<file path="src/rtl/shadow_chain_capture.sv">
// Shadow-chain dump collector: requests a dump from one of two scan chains,
// packs the returned serial stream LSB-first into WORD_W-bit words and
// queues them in a show-ahead FIFO for the debug reader.
module shadow_chain_capture #(
    parameter int WORD_W     = 32,
    parameter int FIFO_DEPTH = 8,
    parameter int TIMEOUT    = 1023
) (
    input  logic              sh_clk,
    input  logic              sh_rst_l,
    input  logic              dump_req,
    input  logic              dump_sel,
    output logic [1:0]        dump_en,
    input  logic [1:0]        ch_out,
    input  logic [1:0]        ch_out_vld,
    input  logic [1:0]        ch_out_done,
    input  logic              rd_en,
    output logic [WORD_W-1:0] rd_data,
    output logic              rd_empty,
    output logic              busy,
    output logic [15:0]       bit_count,
    output logic              overflow,
    output logic              timeout,
    input  logic              err_clr
);

    localparam int IDX_W  = (WORD_W > 1) ? $clog2(WORD_W) : 1;
    localparam int PTR_W  = $clog2(FIFO_DEPTH);
    localparam int IDLE_W = $clog2(TIMEOUT + 1);

    typedef enum logic [1:0] {S_IDLE, S_DUMP, S_FLUSH} state_t;

    state_t            state_q, state_d;
    logic              sel_q, sel_d;
    logic [WORD_W-1:0] shreg_q, shreg_d;
    logic [IDX_W-1:0]  idx_q, idx_d;
    logic [IDLE_W-1:0] idle_q, idle_d;
    logic [15:0]       cnt_d;

    logic              vld_s, bit_s, done_s;
    logic              push, to_set, ovf_set, pop, wr_ok, full, empty;
    logic [WORD_W-1:0] push_word;

    logic [WORD_W-1:0] mem [FIFO_DEPTH];
    logic [PTR_W:0]    wr_ptr, rd_ptr;

    // Only the selected chain is observed; the other chain's lines are don't-care.
    assign vld_s  = ch_out_vld[sel_q];
    assign bit_s  = ch_out[sel_q];
    assign done_s = ch_out_done[sel_q];

    assign dump_en = (state_q == S_DUMP) ? (sel_q ? 2'b10 : 2'b01) : 2'b00;
    assign busy    = (state_q != S_IDLE);

    // Next-state, shift-register packing and word-push decisions.
    always_comb begin
        state_d   = state_q;
        sel_d     = sel_q;
        shreg_d   = shreg_q;
        idx_d     = idx_q;
        idle_d    = idle_q;
        cnt_d     = bit_count;
        push      = 1'b0;
        push_word = '0;
        to_set    = 1'b0;
        unique case (state_q)
            S_IDLE: begin
                if (dump_req) begin
                    state_d = S_DUMP;
                    sel_d   = dump_sel;
                    shreg_d = '0;
                    idx_d   = '0;
                    idle_d  = '0;
                    cnt_d   = '0;
                end
            end
            S_DUMP: begin
                if (vld_s) begin
                    // Starting a new word clears stale bits so a partial word
                    // flushed later is zero-padded above the last captured bit.
                    if (idx_q == '0) begin
                        shreg_d = '0;
                    end
                    shreg_d[idx_q] = bit_s;
                    idle_d         = '0;
                    if (bit_count != 16'hFFFF) begin
                        cnt_d = bit_count + 16'd1;
                    end
                    if (idx_q == IDX_W'(WORD_W - 1)) begin
                        push      = 1'b1;
                        push_word = shreg_d;
                        idx_d     = '0;
                    end else begin
                        idx_d = idx_q + IDX_W'(1);
                    end
                end else if (idle_q != IDLE_W'(TIMEOUT - 1)) begin
                    idle_d = idle_q + IDLE_W'(1);
                end
                // An end-of-dump marker takes precedence over a coincident timeout.
                if (done_s) begin
                    state_d = S_FLUSH;
                end else if (!vld_s && (idle_q == IDLE_W'(TIMEOUT - 1))) begin
                    to_set  = 1'b1;
                    state_d = S_FLUSH;
                end
            end
            S_FLUSH: begin
                if (idx_q != '0) begin
                    push      = 1'b1;
                    push_word = shreg_q;
                end
                idx_d   = '0;
                state_d = S_IDLE;
            end
            default: state_d = S_IDLE;
        endcase
    end

    // Capture state, shift register and bit counter.
    always_ff @(posedge sh_clk or negedge sh_rst_l) begin
        if (!sh_rst_l) begin
            state_q   <= S_IDLE;
            sel_q     <= 1'b0;
            shreg_q   <= '0;
            idx_q     <= '0;
            idle_q    <= '0;
            bit_count <= '0;
        end else begin
            state_q   <= state_d;
            sel_q     <= sel_d;
            shreg_q   <= shreg_d;
            idx_q     <= idx_d;
            idle_q    <= idle_d;
            bit_count <= cnt_d;
        end
    end

    // FIFO control: a pop frees the head slot in time for a same-edge push.
    assign empty   = (wr_ptr == rd_ptr);
    assign full    = (wr_ptr[PTR_W] != rd_ptr[PTR_W]) &&
                     (wr_ptr[PTR_W-1:0] == rd_ptr[PTR_W-1:0]);
    assign pop     = rd_en && !empty;
    assign wr_ok   = push && (!full || pop);
    assign ovf_set = push && full && !pop;

    assign rd_empty = empty;
    assign rd_data  = empty ? '0 : mem[rd_ptr[PTR_W-1:0]];

    // FIFO read/write pointers.
    always_ff @(posedge sh_clk or negedge sh_rst_l) begin
        if (!sh_rst_l) begin
            wr_ptr <= '0;
            rd_ptr <= '0;
        end else begin
            if (wr_ok) begin
                wr_ptr <= wr_ptr + (PTR_W + 1)'(1);
            end
            if (pop) begin
                rd_ptr <= rd_ptr + (PTR_W + 1)'(1);
            end
        end
    end

    // FIFO storage; contents are masked by rd_empty so no reset is needed.
    always_ff @(posedge sh_clk) begin
        if (wr_ok) begin
            mem[wr_ptr[PTR_W-1:0]] <= push_word;
        end
    end

    // Sticky error flags; a new error in the clearing cycle keeps the flag set.
    always_ff @(posedge sh_clk or negedge sh_rst_l) begin
        if (!sh_rst_l) begin
            overflow <= 1'b0;
            timeout  <= 1'b0;
        end else begin
            if (ovf_set) begin
                overflow <= 1'b1;
            end else if (err_clr) begin
                overflow <= 1'b0;
            end
            if (to_set) begin
                timeout <= 1'b1;
            end else if (err_clr) begin
                timeout <= 1'b0;
            end
        end
    end

endmodule
</file>
<file path="config.mk">
export PLATFORM = asap7
export DESIGN_NAME = shadow_chain_capture
export DESIGN_NICKNAME = d
export VERILOG_FILES = /design/src/rtl/shadow_chain_capture.sv
export SDC_FILE = /design/constraint.sdc
export NUM_CORES = 1
export LEC_CHECK = 0
export BUFFER_PORTS_ARGS = -buffer_cell BUFx4_ASAP7_75t_R
export CORE_MARGIN = 1
export CORE_UTILIZATION = 55
export CORNER = TC
export CTS_CLUSTER_DIAMETER = 40
export CTS_CLUSTER_SIZE = 28
export DETAILED_ROUTE_END_ITERATION = 10
export PLACE_DENSITY = 0.8
export SYNTH_ARGS = -nofsm -noshare
export SYNTH_HDL_FRONTEND = slang
export SYNTH_SLANG_ARGS = --single-unit
</file>
<file path="constraint.sdc">
# times in ps, capacitances in fF
create_clock -name sh_clk -period 799 [get_ports sh_clk]
set_input_delay 39.95 -clock sh_clk [delete_from_list [all_inputs] [get_ports sh_clk]]
set_output_delay 39.95 -clock sh_clk [all_outputs]
set_load 0.5 [all_outputs]
</file>
==> results of run 1 <==
## logic make-up (layout without fill, tap and decap cells)
kind of cell,count (synthesis),in the layout,share of synthesized area [%]
compound gates,645,645,27.47
simple gates,607,607,22.07
flops,332,332,41.69
buf+inv,331,297,7.914
xor+xnor,13,13,0.8401
other cells,1,76,0.01763
## cell usage in the layout, fill, tap and decap left out, types with 12 or more instances in the layout
| cell type | count |
|---|---|
| INVx1 | 182 |
| DFFASRHQNx1 | 76 |
| OAI21x1 | 21 |
| BUFx2 | 19 |
| BUFx8 | 12 |
| AND3x1 | 30 |
| AOI21x1 | 59 |
| AO32x1 | 19 |
| OR2x2 | 13 |
| DFFHQNx1 | 256 |
| OAI22x1 | 24 |
| BUFx4 | 68 |
| TIEHIx1 | 76 |
| NOR2x1 | 100 |
| OR3x1 | 75 |
| AO21x1 | 239 |
| OA21x2 | 131 |
| OR4x1 | 15 |
| NAND2x1 | 206 |
| OA211x2 | 133 |
| AND2x2 | 135 |
## flip-flops by register name, summed over array words and instances (netlist names), 2 cells and up
signal / count
bit_count: 16
idle_q: 10
idx_q: 5
mem: 256
rd_ptr: 4
shreg_q: 32
state_q: 2
wr_ptr: 4
## worst max-delay path, delay by kind of cell, from the launching register on
family,cells,cell delay [ps]
buf+inv,4,154
compound gates,2,108
flops,1,132
simple gates,1,32
## final timing paths
kind                           start         end  slack, ps  cells past startpoint
max                        rd_ptr[1]  rd_data[6]        180                      7
min                            rd_en   rd_ptr[0]          2                      4
max reg2reg                 idx_q[2]  mem[5][13]        213                      6
min reg2reg                mem[2][3]   mem[2][3]         53                      1
max in group asynchronous   sh_rst_l   rd_ptr[2]        663                      5
min in group asynchronous   sh_rst_l  state_q[0]          5                      4
## power groups by stage
stage | Clock [µW] | Sequential, µW | Combinational [µW]
after detailed placement | 0 | 882 | 1080
after CTS | 211 | 861 | 1080
after global placement | 0 | 879 | 1070
final | 210 | 861 | 1100
after global routing | 224 | 871 | 1140
after floorplan | 0 | 854 | 909
## layer usage
| layer | global-route usage [%] | vias up |
|---|---|---|
| M2 | 27.58 | 9592 |
| M5 | 1.148 | 0 |
| M7 | 0 | - |
| M3 | 24.64 | 1174 |
| M4 | 1.945 | 96 |
| M6 | 0 | 0 |
| M1 | - | 6501 |
## per-stage QoR
step	hold WS, ps	worst slack (ps)	power, µW
detailed placement	54.00	232.8	1960
global placement	53.19	243.7	1946
global route	0.4003	187.1	2238
CTS	3.094	203.4	2154
floorplan	18.79	454.2	1763
finish	2.188	179.8	2168
## area by class of cell
cell class	count	area, µm²	share of cell area [%]
well taps	156	4.549	1.770
clock inverters	2	0.1458	0.05673
inverters	182	7.961	3.098
flip-flops and latches	332	103.5	40.26
repair buffers	94	9.827	3.824
tie cells	76	3.324	1.294
multi-input cells	1265	125.0	48.65
clock buffers	19	2.697	1.050
==> flow_metrics.py, run 1 <==
metrics = {
    "final_layout": {
        "num_antenna_cells": 0,
        "drive_gt1_share_pct": 28.83,
        "post-route-cell-area_um2": 257.0,
        "nets": 1978,
        "fin_cells": 2126,
        "synthToLayoutAreaGrowth_pct": 3.554,
        "nFillCells": 2184,
        "finalCoreUtilization_pct": 57.65,
    },
    "floorplan": {
        "die_height_um": 23.24,
        "ios": 66,
        "die-area_um2": 540.1,
        "start_util_pct": 55.67,
        "rows": 78,
        "fp.dieW_um": 23.24,
        "core_area_um2": 445.8,
    },
    "sta": {
        "final.period_utilization_pct": 77.50,
        "clock.fmax_ghz": 1.615,
        "hold_viol": 0,
        "max_slew_margin_pct": -4.738,
        "clock_skew_ps": 9.822,
        "worst_slew_pin_slew_ps": 335.2,
        "slew_violations": 46,
        "grt_setup_unrepaired": "no",
        "fin_crit_ps": 619.2,
        "final-setup-viol-count": 0,
        "setup_tns_ps": 0,
    },
    "flow_run": {
        "maxCapViolations": 0,
    },
    "grt": {
        "grt_pass1_vias": 15449,
        "track_usage_pct": 11.45,
        "grt_max_degree": 175,
        "grt_overflow_total": 0,
        "grt_pass1_wl_um": 8062,
    },
    "clock_network": {
        "cts.clk_slew.worst_paths_ps": 35,
        "numCtsBuffers": 15,
        "post-cts-setup-buffers": 0,
        "cts_root_buffer": "BUFx4",
        "clkSinkCount": 332,
        "cts_tree": "done",
        "htreeDepth": 1,
        "clk_latency_ps": 98,
        "hold_buffers": 15,
        "cts_resized": 0,
        "cts_buffer_depth": 3,
    },
    "status": {
        "violations": "slew limit",
        "status": "complete, but fails checks",
    },
    "synth": {
        "synth.avg_cell_area_um2": 0.1287,
        "yosysMostFrequentCell": "DFFHQNx1",
        "ys_ff_latch": 332,
        "async_flop_share_pct": 22.89,
        "syn-instance-count": 1929,
        "yosysSeqAreaShare_pct": 41.69,
        "synth_top_cell_area_share_pct": 30.08,
        "netlist_top_cells_area": "DFFHQNx1, DFFASRHQNx1, AO21x1",
        "synth_area_leader_cell": "DFFHQNx1",
        "synth_common_cells": "DFFHQNx1, AO21x1, NAND2x1",
        "syn_area_um2": 248.2,
        "yosys_warnings": 1,
        "synth.distinct_cells": 38,
        "ys.flop_type": "DFFHQNx1",
    },
    "worst_setup_path": {
        "cp_cell_sequence": "BUFx6f > BUFx24 > BUFx24 > OA211x2 > OR3x1 > OA211x2 > BUFx4",
        "required_ps": 759,
        "end_kind": "output port",
        "crit_fanout": 65,
        "start_kind": "register",
        "cp.arrival_ps": 579,
        "cp_slowest_stage_delay_ps": 132,
        "cpMaxStageDelayCell": "DFFASRHQNx1",
        "worstSetupPathType": "reg2out",
    },
    "placed_design": {
        "placed_area_um2": 252.2,
        "hpwl_um": 3286,
        "place.gp.congestion": 0.5795,
        "place_inst": 2088,
        "port_buffers": 65,
    },
    "route": {
        "wl_m4_um": 569,
        "drt_iter0_drc": 470,
        "drt_wl_total_um": 5211,
        "dr.max_layer_used": "M5",
        "wl_m2_um": 1892,
        "wl_m3_um": 2668,
        "ant_nets": 0,
        "vias": 17363,
        "post_drt_wl_per_cell_um": 2.451,
        "dr.pass1.iters": 4,
        "routed_via_density": 8.167,
        "drc": 0,
    },
    "hold_path": {
        "hp-class": "in2reg",
    },
    "power_and_ir_drop": {
        "pwr-share-seq_pct": 39.7,
        "clock_power_share_pct": 9.7,
        "leakage_uw": 0.2198,
        "combPwrFrac_pct": 50.6,
        "ir_drop_mv": 4.016,
        "power_density_nw_per_um2": 8437,
        "p_switching_uw": 766.1,
        "internal-power_uw": 1402,
        "swShare_pct": 35.34,
    },
}
No activity file was read; power rests on OpenSTA's default activity.
==> run 2, diff against run 1 <==
Settings changed: ABC_AREA set to 1.
Clock period 799 ps to 590 ps, I/O delays scaled along.
==> run 2 against run 1 <==
The run ends with hold timing unresolved. Utilization grew 0.50 points. Final area increased by 12%. Sequential share of layout area shrank 4.3 points. Critical path depth fell by 1. Via count is 9.8% higher. Worst setup slack worse by 97 ps. Synthesized cell count grew 7.7%. Clock-buffer cell count rose by 1. First-iteration DRC count up 1.3%. Register-to-register slack lost 110 ps. Critical path type unchanged. Largest cell class unchanged.
==> flow_metrics.py, run 2 <==
metrics = {
    "sta": {
        "clock.fmax_ghz": 1.973,
        "fin_crit_ps": 506.9,
        "clock_skew_ps": 8.719,
        "setup_tns_ps": 0,
        "layout_setup_ws_ps": 83.12,
        "grt_setup_unrepaired": "no",
        "max_slew_margin_pct": 19.38,
        "hold_ws_ps": -1.189,
        "final.period_utilization_pct": 85.91,
        "final-setup-viol-count": 0,
        "worst_slew_pin_slew_ps": 258.0,
        "hold_viol": 10,
        "slew_violations": 0,
    },
    "synth": {
        "syn_area_um2": 276.4,
        "syn-instance-count": 2078,
        "ys_ff_latch": 332,
        "yosysSeqAreaShare_pct": 37.44,
        "synth_area_leader_cell": "DFFHQNx1",
        "yosysMostFrequentCell": "OAI21x1",
        "synth.avg_cell_area_um2": 0.1330,
        "synth.distinct_cells": 31,
        "ys.flop_type": "DFFHQNx1",
        "synth_common_cells": "OAI21x1, INVx1, DFFHQNx1",
        "netlist_top_cells_area": "DFFHQNx1, OAI21x1, DFFASRHQNx1",
        "synth_top_cell_area_share_pct": 27.01,
        "yosys_warnings": 1,
        "async_flop_share_pct": 22.89,
    },
    "clock_network": {
        "cts_root_buffer": "BUFx8",
        "cts_buffer_depth": 3,
        "cts.clk_slew.worst_paths_ps": 20,
        "post-cts-setup-buffers": 0,
        "htreeDepth": 1,
        "numCtsBuffers": 15,
        "clk_latency_ps": 88,
        "hold_buffers": 12,
        "clkSinkCount": 332,
        "cts_resized": 0,
        "cts_tree": "done",
    },
    "route": {
        "routed_via_density": 8.273,
        "post_drt_wl_per_cell_um": 2.596,
        "dr.max_layer_used": "M5",
        "ant_nets": 0,
        "dr.pass1.iters": 4,
        "wl_m3_um": 2986,
        "vias": 19060,
        "wl_m2_um": 2165,
        "drc": 0,
        "drt_iter0_drc": 476,
        "wl_m4_um": 744,
        "drt_wl_total_um": 5982,
    },
    "final_layout": {
        "mostFrequentLayoutCell": "OAI21x1",
        "nets": 2147,
        "largest_reg_flops": 256,
        "drive_gt1_share_pct": 10.09,
        "num_antenna_cells": 0,
        "synthToLayoutAreaGrowth_pct": 4.147,
        "final_cell_mix": "OAI21x1, INVx1, DFFHQNx1",
        "post-route-cell-area_um2": 287.8,
        "finalCoreUtilization_pct": 58.15,
    },
    "worst_setup_path": {
        "worstSetupPathType": "reg2out",
        "cp.arrival_ps": 477,
        "required_ps": 561,
        "cp_slowest_stage_delay_ps": 93,
        "end_kind": "output port",
        "critical-path-top-delay-family": "buffers and inverters",
        "crit_buf_inv": 3,
        "cpMaxStageDelayCell": "BUFx3",
        "cp_cell_sequence": "BUFx3 > NOR2x1 > BUFx3 > AOI221x1 > AOI221x1 > BUFx4",
        "start_kind": "register",
        "crit_fanout": 65,
    },
    "floorplan": {
        "core_area_um2": 495.0,
        "rows": 82,
        "fp.dieW_um": 24.42,
        "start_util_pct": 55.84,
        "die-area_um2": 596.1,
        "ios": 66,
        "die_height_um": 24.42,
    },
    "grt": {
        "track_usage_pct": 12.11,
        "grt_pass1_vias": 17064,
        "grt_overflow_total": 0,
        "grt_max_degree": 108,
        "grt_pass1_wl_um": 9214,
    },
    "placed_design": {
        "place.gp.congestion": 0.5710,
        "place_ws_ps": 127.6,
        "placed_area_um2": 282.0,
        "hpwl_um": 3669,
        "port_buffers": 65,
    },
    "power_and_ir_drop": {
        "power_density_nw_per_um2": 7076,
        "p_switching_uw": 933.8,
        "combPwrFrac_pct": 48.0,
        "internal-power_uw": 1103,
        "ir_drop_mv": 4.390,
        "leakage_uw": 0.2387,
        "pwr-share-seq_pct": 33.0,
        "swShare_pct": 45.85,
        "clock_power_share_pct": 19.1,
    },
    "status": {
        "status": "complete, but fails checks",
        "violations": "hold timing",
    },
    "hold_path": {
        "hp-class": "in2async",
    },
    "flow_run": {
        "maxCapViolations": 0,
    },
}
-- run 2: cell types whose count changed in the layout (fill, tap and decap cells not counted), sizes merged, moves of 19 or more --
cell    previous run  this run
OAI21             21       592
INV              184       351
OA211            133         1
OA21             131         6
AND2             138        29
AOI221             0        96
AO21             239       160
NAND2            210       134
OR3               75         8
NAND3              0        29
NOR2             100        78
OAI22             24         2
AO32              19         0
BUF              113       132
-- run 2: path summary, 6_finish.rpt --
path,slack [ps],endpoint,startpoint,cells past startpoint
setup / recovery,83,rd_data[23],rd_ptr[0],6
hold / removal,-1,wr_ptr[1],sh_rst_l,3
setup reg to reg,101,mem[6][12],state_q[0],7
hold reg to reg,57,overflow,overflow,1
max in group asynchronous,495,overflow,sh_rst_l,4
min in group sh_clk,6,overflow,err_clr,5
-- run 2: logic make-up after synthesis --
| family | count (synthesis) | synth area share [%] |
|---|---|---|
| AOI/OAI and AO/OA | 928 | 40.62 |
| buffers and inverters | 496 | 10.25 |
| DFF | 332 | 37.44 |
| and+or+nand+nor | 298 | 10.34 |
| xor gates and xnor gates | 23 | 1.335 |
| other | 1 | 0.01583 |
-- run 2: per-stage QoR --
step | instances | power (µW)
after floorplan | 2153 | 1490
after global placement | 2270 | 1660
after detailed placement | 2270 | 1664
after CTS | 2304 | 2034
after global routing | 2304 | 2091
final | 2304 | 2037
-- run 2: power groups by stage --
stage / sequential, µW / clock (µW) / combinational (µW)
2_1_floorplan: 684 / 0 / 806
3_3_place_gp: 694 / 0 / 966
3_5_place_dp: 695 / 0 / 969
4_1_cts: 673 / 388 / 973
5_1_grt: 672 / 406 / 1010
6_report: 672 / 388 / 977
-- run 2: final cells by class --
type                            count  area, µm²
Sequential cell                   332      103.5
Inverter                          349      15.54
Multi-Input combinational cell   1249      144.5
Clock buffer                       20      4.739
Fill cell                        2442      207.1
Timing Repair Buffer              112      11.21
Tap cell                          164      4.782
Clock inverter                      2     0.2333
Tie cell                           76      3.324
-- run 2: per-layer routing --
| layer | up-vias | GRT usage, % |
|---|---|---|
| M4 | 83 | 2.390 |
| M5 | 0 | 1.196 |
| M2 | 10693 | 29.96 |
| M6 | 0 | 0 |
| M1 | 6980 | - |
| M3 | 1304 | 25.26 |
| M7 | - | 0 |
-- run 2: worst register-to-register path: cells and delay by family (launching register included) --
kind	cells	stage delay (ps)
buffers and inverters	1	49
DFF	1	109
AOI/OAI and AO/OA	3	158
and+or+nand+nor	3	154
==> run 3, diff against run 2 <==
Settings changed: CELL_PAD_IN_SITES_DETAIL_PLACEMENT set to 1, CELL_PAD_IN_SITES_GLOBAL_PLACEMENT set to 2, CORE_UTILIZATION 55 to 43, PLACE_DENSITY 0.8 to 0.89, SETUP_SLACK_MARGIN set to 15.0.
==> run 3 against run 2 <==
The flow now finishes without violations. Clock skew is 0.78 ps higher. Sequential power hardly changed. First-iteration DRC count is 44% lower. Combinational power is 2.3% higher. Routed wire length is 12% higher. Clock-buffer cell count stayed put. Clock power is 1% higher. Largest power group unchanged.
==> flow_metrics.py, run 3 (same netlist as run 2, synthesis figures left out) <==
metrics = {
    "status": {
        "status": "completed",
    },
    "floorplan": {
        "start_util_pct": 43.55,
        "die-area_um2": 748.1,
        "ios": 66,
        "fp.dieW_um": 27.35,
        "die_height_um": 27.35,
        "core_area_um2": 634.6,
        "rows": 93,
    },
    "worst_setup_path": {
        "cp_slowest_stage_delay_ps": 98,
        "required_ps": 561,
        "cp_cell_sequence": "BUFx3 > INVx2 > BUFx3 > AO21x1 > AOI221x1 > BUFx4",
        "timing.rr.start": "state_q[0]",
        "worstSetupEndpoint": "rd_data[10]",
        "start_kind": "register",
        "crit_buf_inv": 4,
        "end_kind": "output port",
        "cp.arrival_ps": 500,
        "reg2regPathDepth": 7,
        "cpMostUsedCell": "BUFx3",
        "r2r_end": "mem[2][26]",
        "rrSetupSlack_ps": 65,
        "worstSetupPathType": "reg2out",
        "crit_cells": 6,
        "cpMaxStageDelayCell": "BUFx3",
        "cp-startpoint": "rd_ptr[0]",
        "critical-path-top-delay-family": "buffers and inverters",
        "crit_fanout": 66,
    },
    "final_layout": {
        "post-route-cell-area_um2": 290.1,
        "num_antenna_cells": 0,
        "ff_latch_area_um2": 103.5,
        "nFillCells": 3948,
        "nets": 2149,
        "drive_gt1_share_pct": 10.18,
        "multi_input_area_um2": 144.5,
        "mostFrequentLayoutCell": "OAI21x1",
        "final_cell_mix": "OAI21x1, INVx1, DFFHQNx1",
        "largest_reg_flops": 256,
        "synthToLayoutAreaGrowth_pct": 4.954,
    },
    "hold_path": {
        "hp-class": "in2reg",
        "worstHoldStart": "err_clr",
    },
    "sta": {
        "max_slew_margin_pct": 17.89,
        "slew_violations": 0,
        "setup_tns_ps": 0,
        "grt_setup_unrepaired": "no",
        "hold_viol": 0,
        "final-setup-viol-count": 0,
        "final.period_utilization_pct": 89.71,
        "hold_ws_ps": 2.095,
        "clock_skew_ps": 9.501,
        "fin_crit_ps": 529.3,
        "clock.fmax_ghz": 1.889,
        "worst_slew_pin_slew_ps": 262.8,
    },
    "clock_network": {
        "cts_buffer_depth": 3,
        "clk_latency_ps": 90,
        "cts.clk_slew.worst_paths_ps": 24,
        "clkSinkCount": 332,
        "cts_tree": "done",
        "cts_root_buffer": "BUFx8",
        "post-cts-setup-buffers": 0,
        "numCtsBuffers": 15,
        "htreeDepth": 1,
    },
    "power_and_ir_drop": {
        "ir_drop_mv": 3.690,
        "power_density_nw_per_um2": 7110,
        "leakage_uw": 0.2395,
        "power_uw": 2062,
    },
    "placed_design": {
        "placed_area_um2": 284.1,
        "hpwl_um": 4058,
        "port_buffers": 65,
        "place.gp.congestion": 0.5549,
    },
    "flow_run": {
        "maxCapViolations": 0,
    },
    "route": {
        "drt_iter0_drc": 267,
        "ant_nets": 0,
        "drc": 0,
        "post_drt_wl_per_cell_um": 2.821,
        "vias": 19286,
        "drt_wl_total_um": 6700,
        "dr.pass1.iters": 4,
        "routed_via_density": 8.120,
    },
    "grt": {
        "grt_pass1_wl_um": 10160,
        "track_usage_pct": 10.80,
        "grt_pass1_vias": 17948,
        "grt_max_degree": 107,
        "grt_overflow_total": 0,
    },
}
run 3: power by group:
part	total (µW)	internal [µW]	switching (µW)
Clock	392	169	223
Combinational	999	294	705
Sequential	671	639	31.7
Total	2060	1100	960
run 3: worst min-delay path by stage:
| stage | endpoint | slack (ps) | cells past startpoint |
|---|---|---|---|
| 6_report | overflow | 2 | 5 |
| 5_1_grt | overflow | 0.8 | 5 |
| 4_1_cts | overflow | 0.4 | 5 |
| 3_5_place_dp | timeout | 51 | 2 |
| 3_3_place_gp | timeout | 50 | 2 |
| 2_1_floorplan | bit_count[0] | 8 | 0 |
run 3: routing by layer:
metal  up-vias  routed length [µm]  global-route usage (%)
M1        6984                   -                       -
M2       11340                2612                   25.82
M3         885                3490                   23.71
M4          77                 517                   1.465
M5           0                  79                   1.009
M6           0                   0                       0
M7           -                   0                       0
run 3: repair_timing:
action	in CTS	in global routing
setup endpoints to repair	0	0
hold endpoints to repair	84	0
hold buffers	13	0
gates resized for setup	0	0
run 3: metrics by stage:
stage	instances	utilization, %	setup WS [ps]
2_1_floorplan	2153	-	235.7
3_3_place_gp	2340	44.78	133.2
3_5_place_dp	2340	44.78	132.9
4_1_cts	2375	45.71	60.15
5_1_grt	2375	45.71	37.41
6_report	2375	45.71	60.73
run 3: final cells by class:
| class | count | area share [%] |
|---|---|---|
| clock inverters | 2 | 0.08043 |
| clock buffers | 20 | 1.634 |
| tie cells | 76 | 1.146 |
| flip-flops and latches | 332 | 35.67 |
| repair buffers | 114 | 3.941 |
| well taps | 233 | 2.342 |
| multi-input cells | 1249 | 49.83 |
| inverters | 349 | 5.358 |
run 3: worst register-to-register path: stages, from the launching register on:
cell         delay, ps
DFFASRHQNx1        109
NOR2x2              52
NAND2x2             65
OAI21x1             35
NAND2x2             61
BUFx24              61
OAI21x1            112
OAI21x1             14
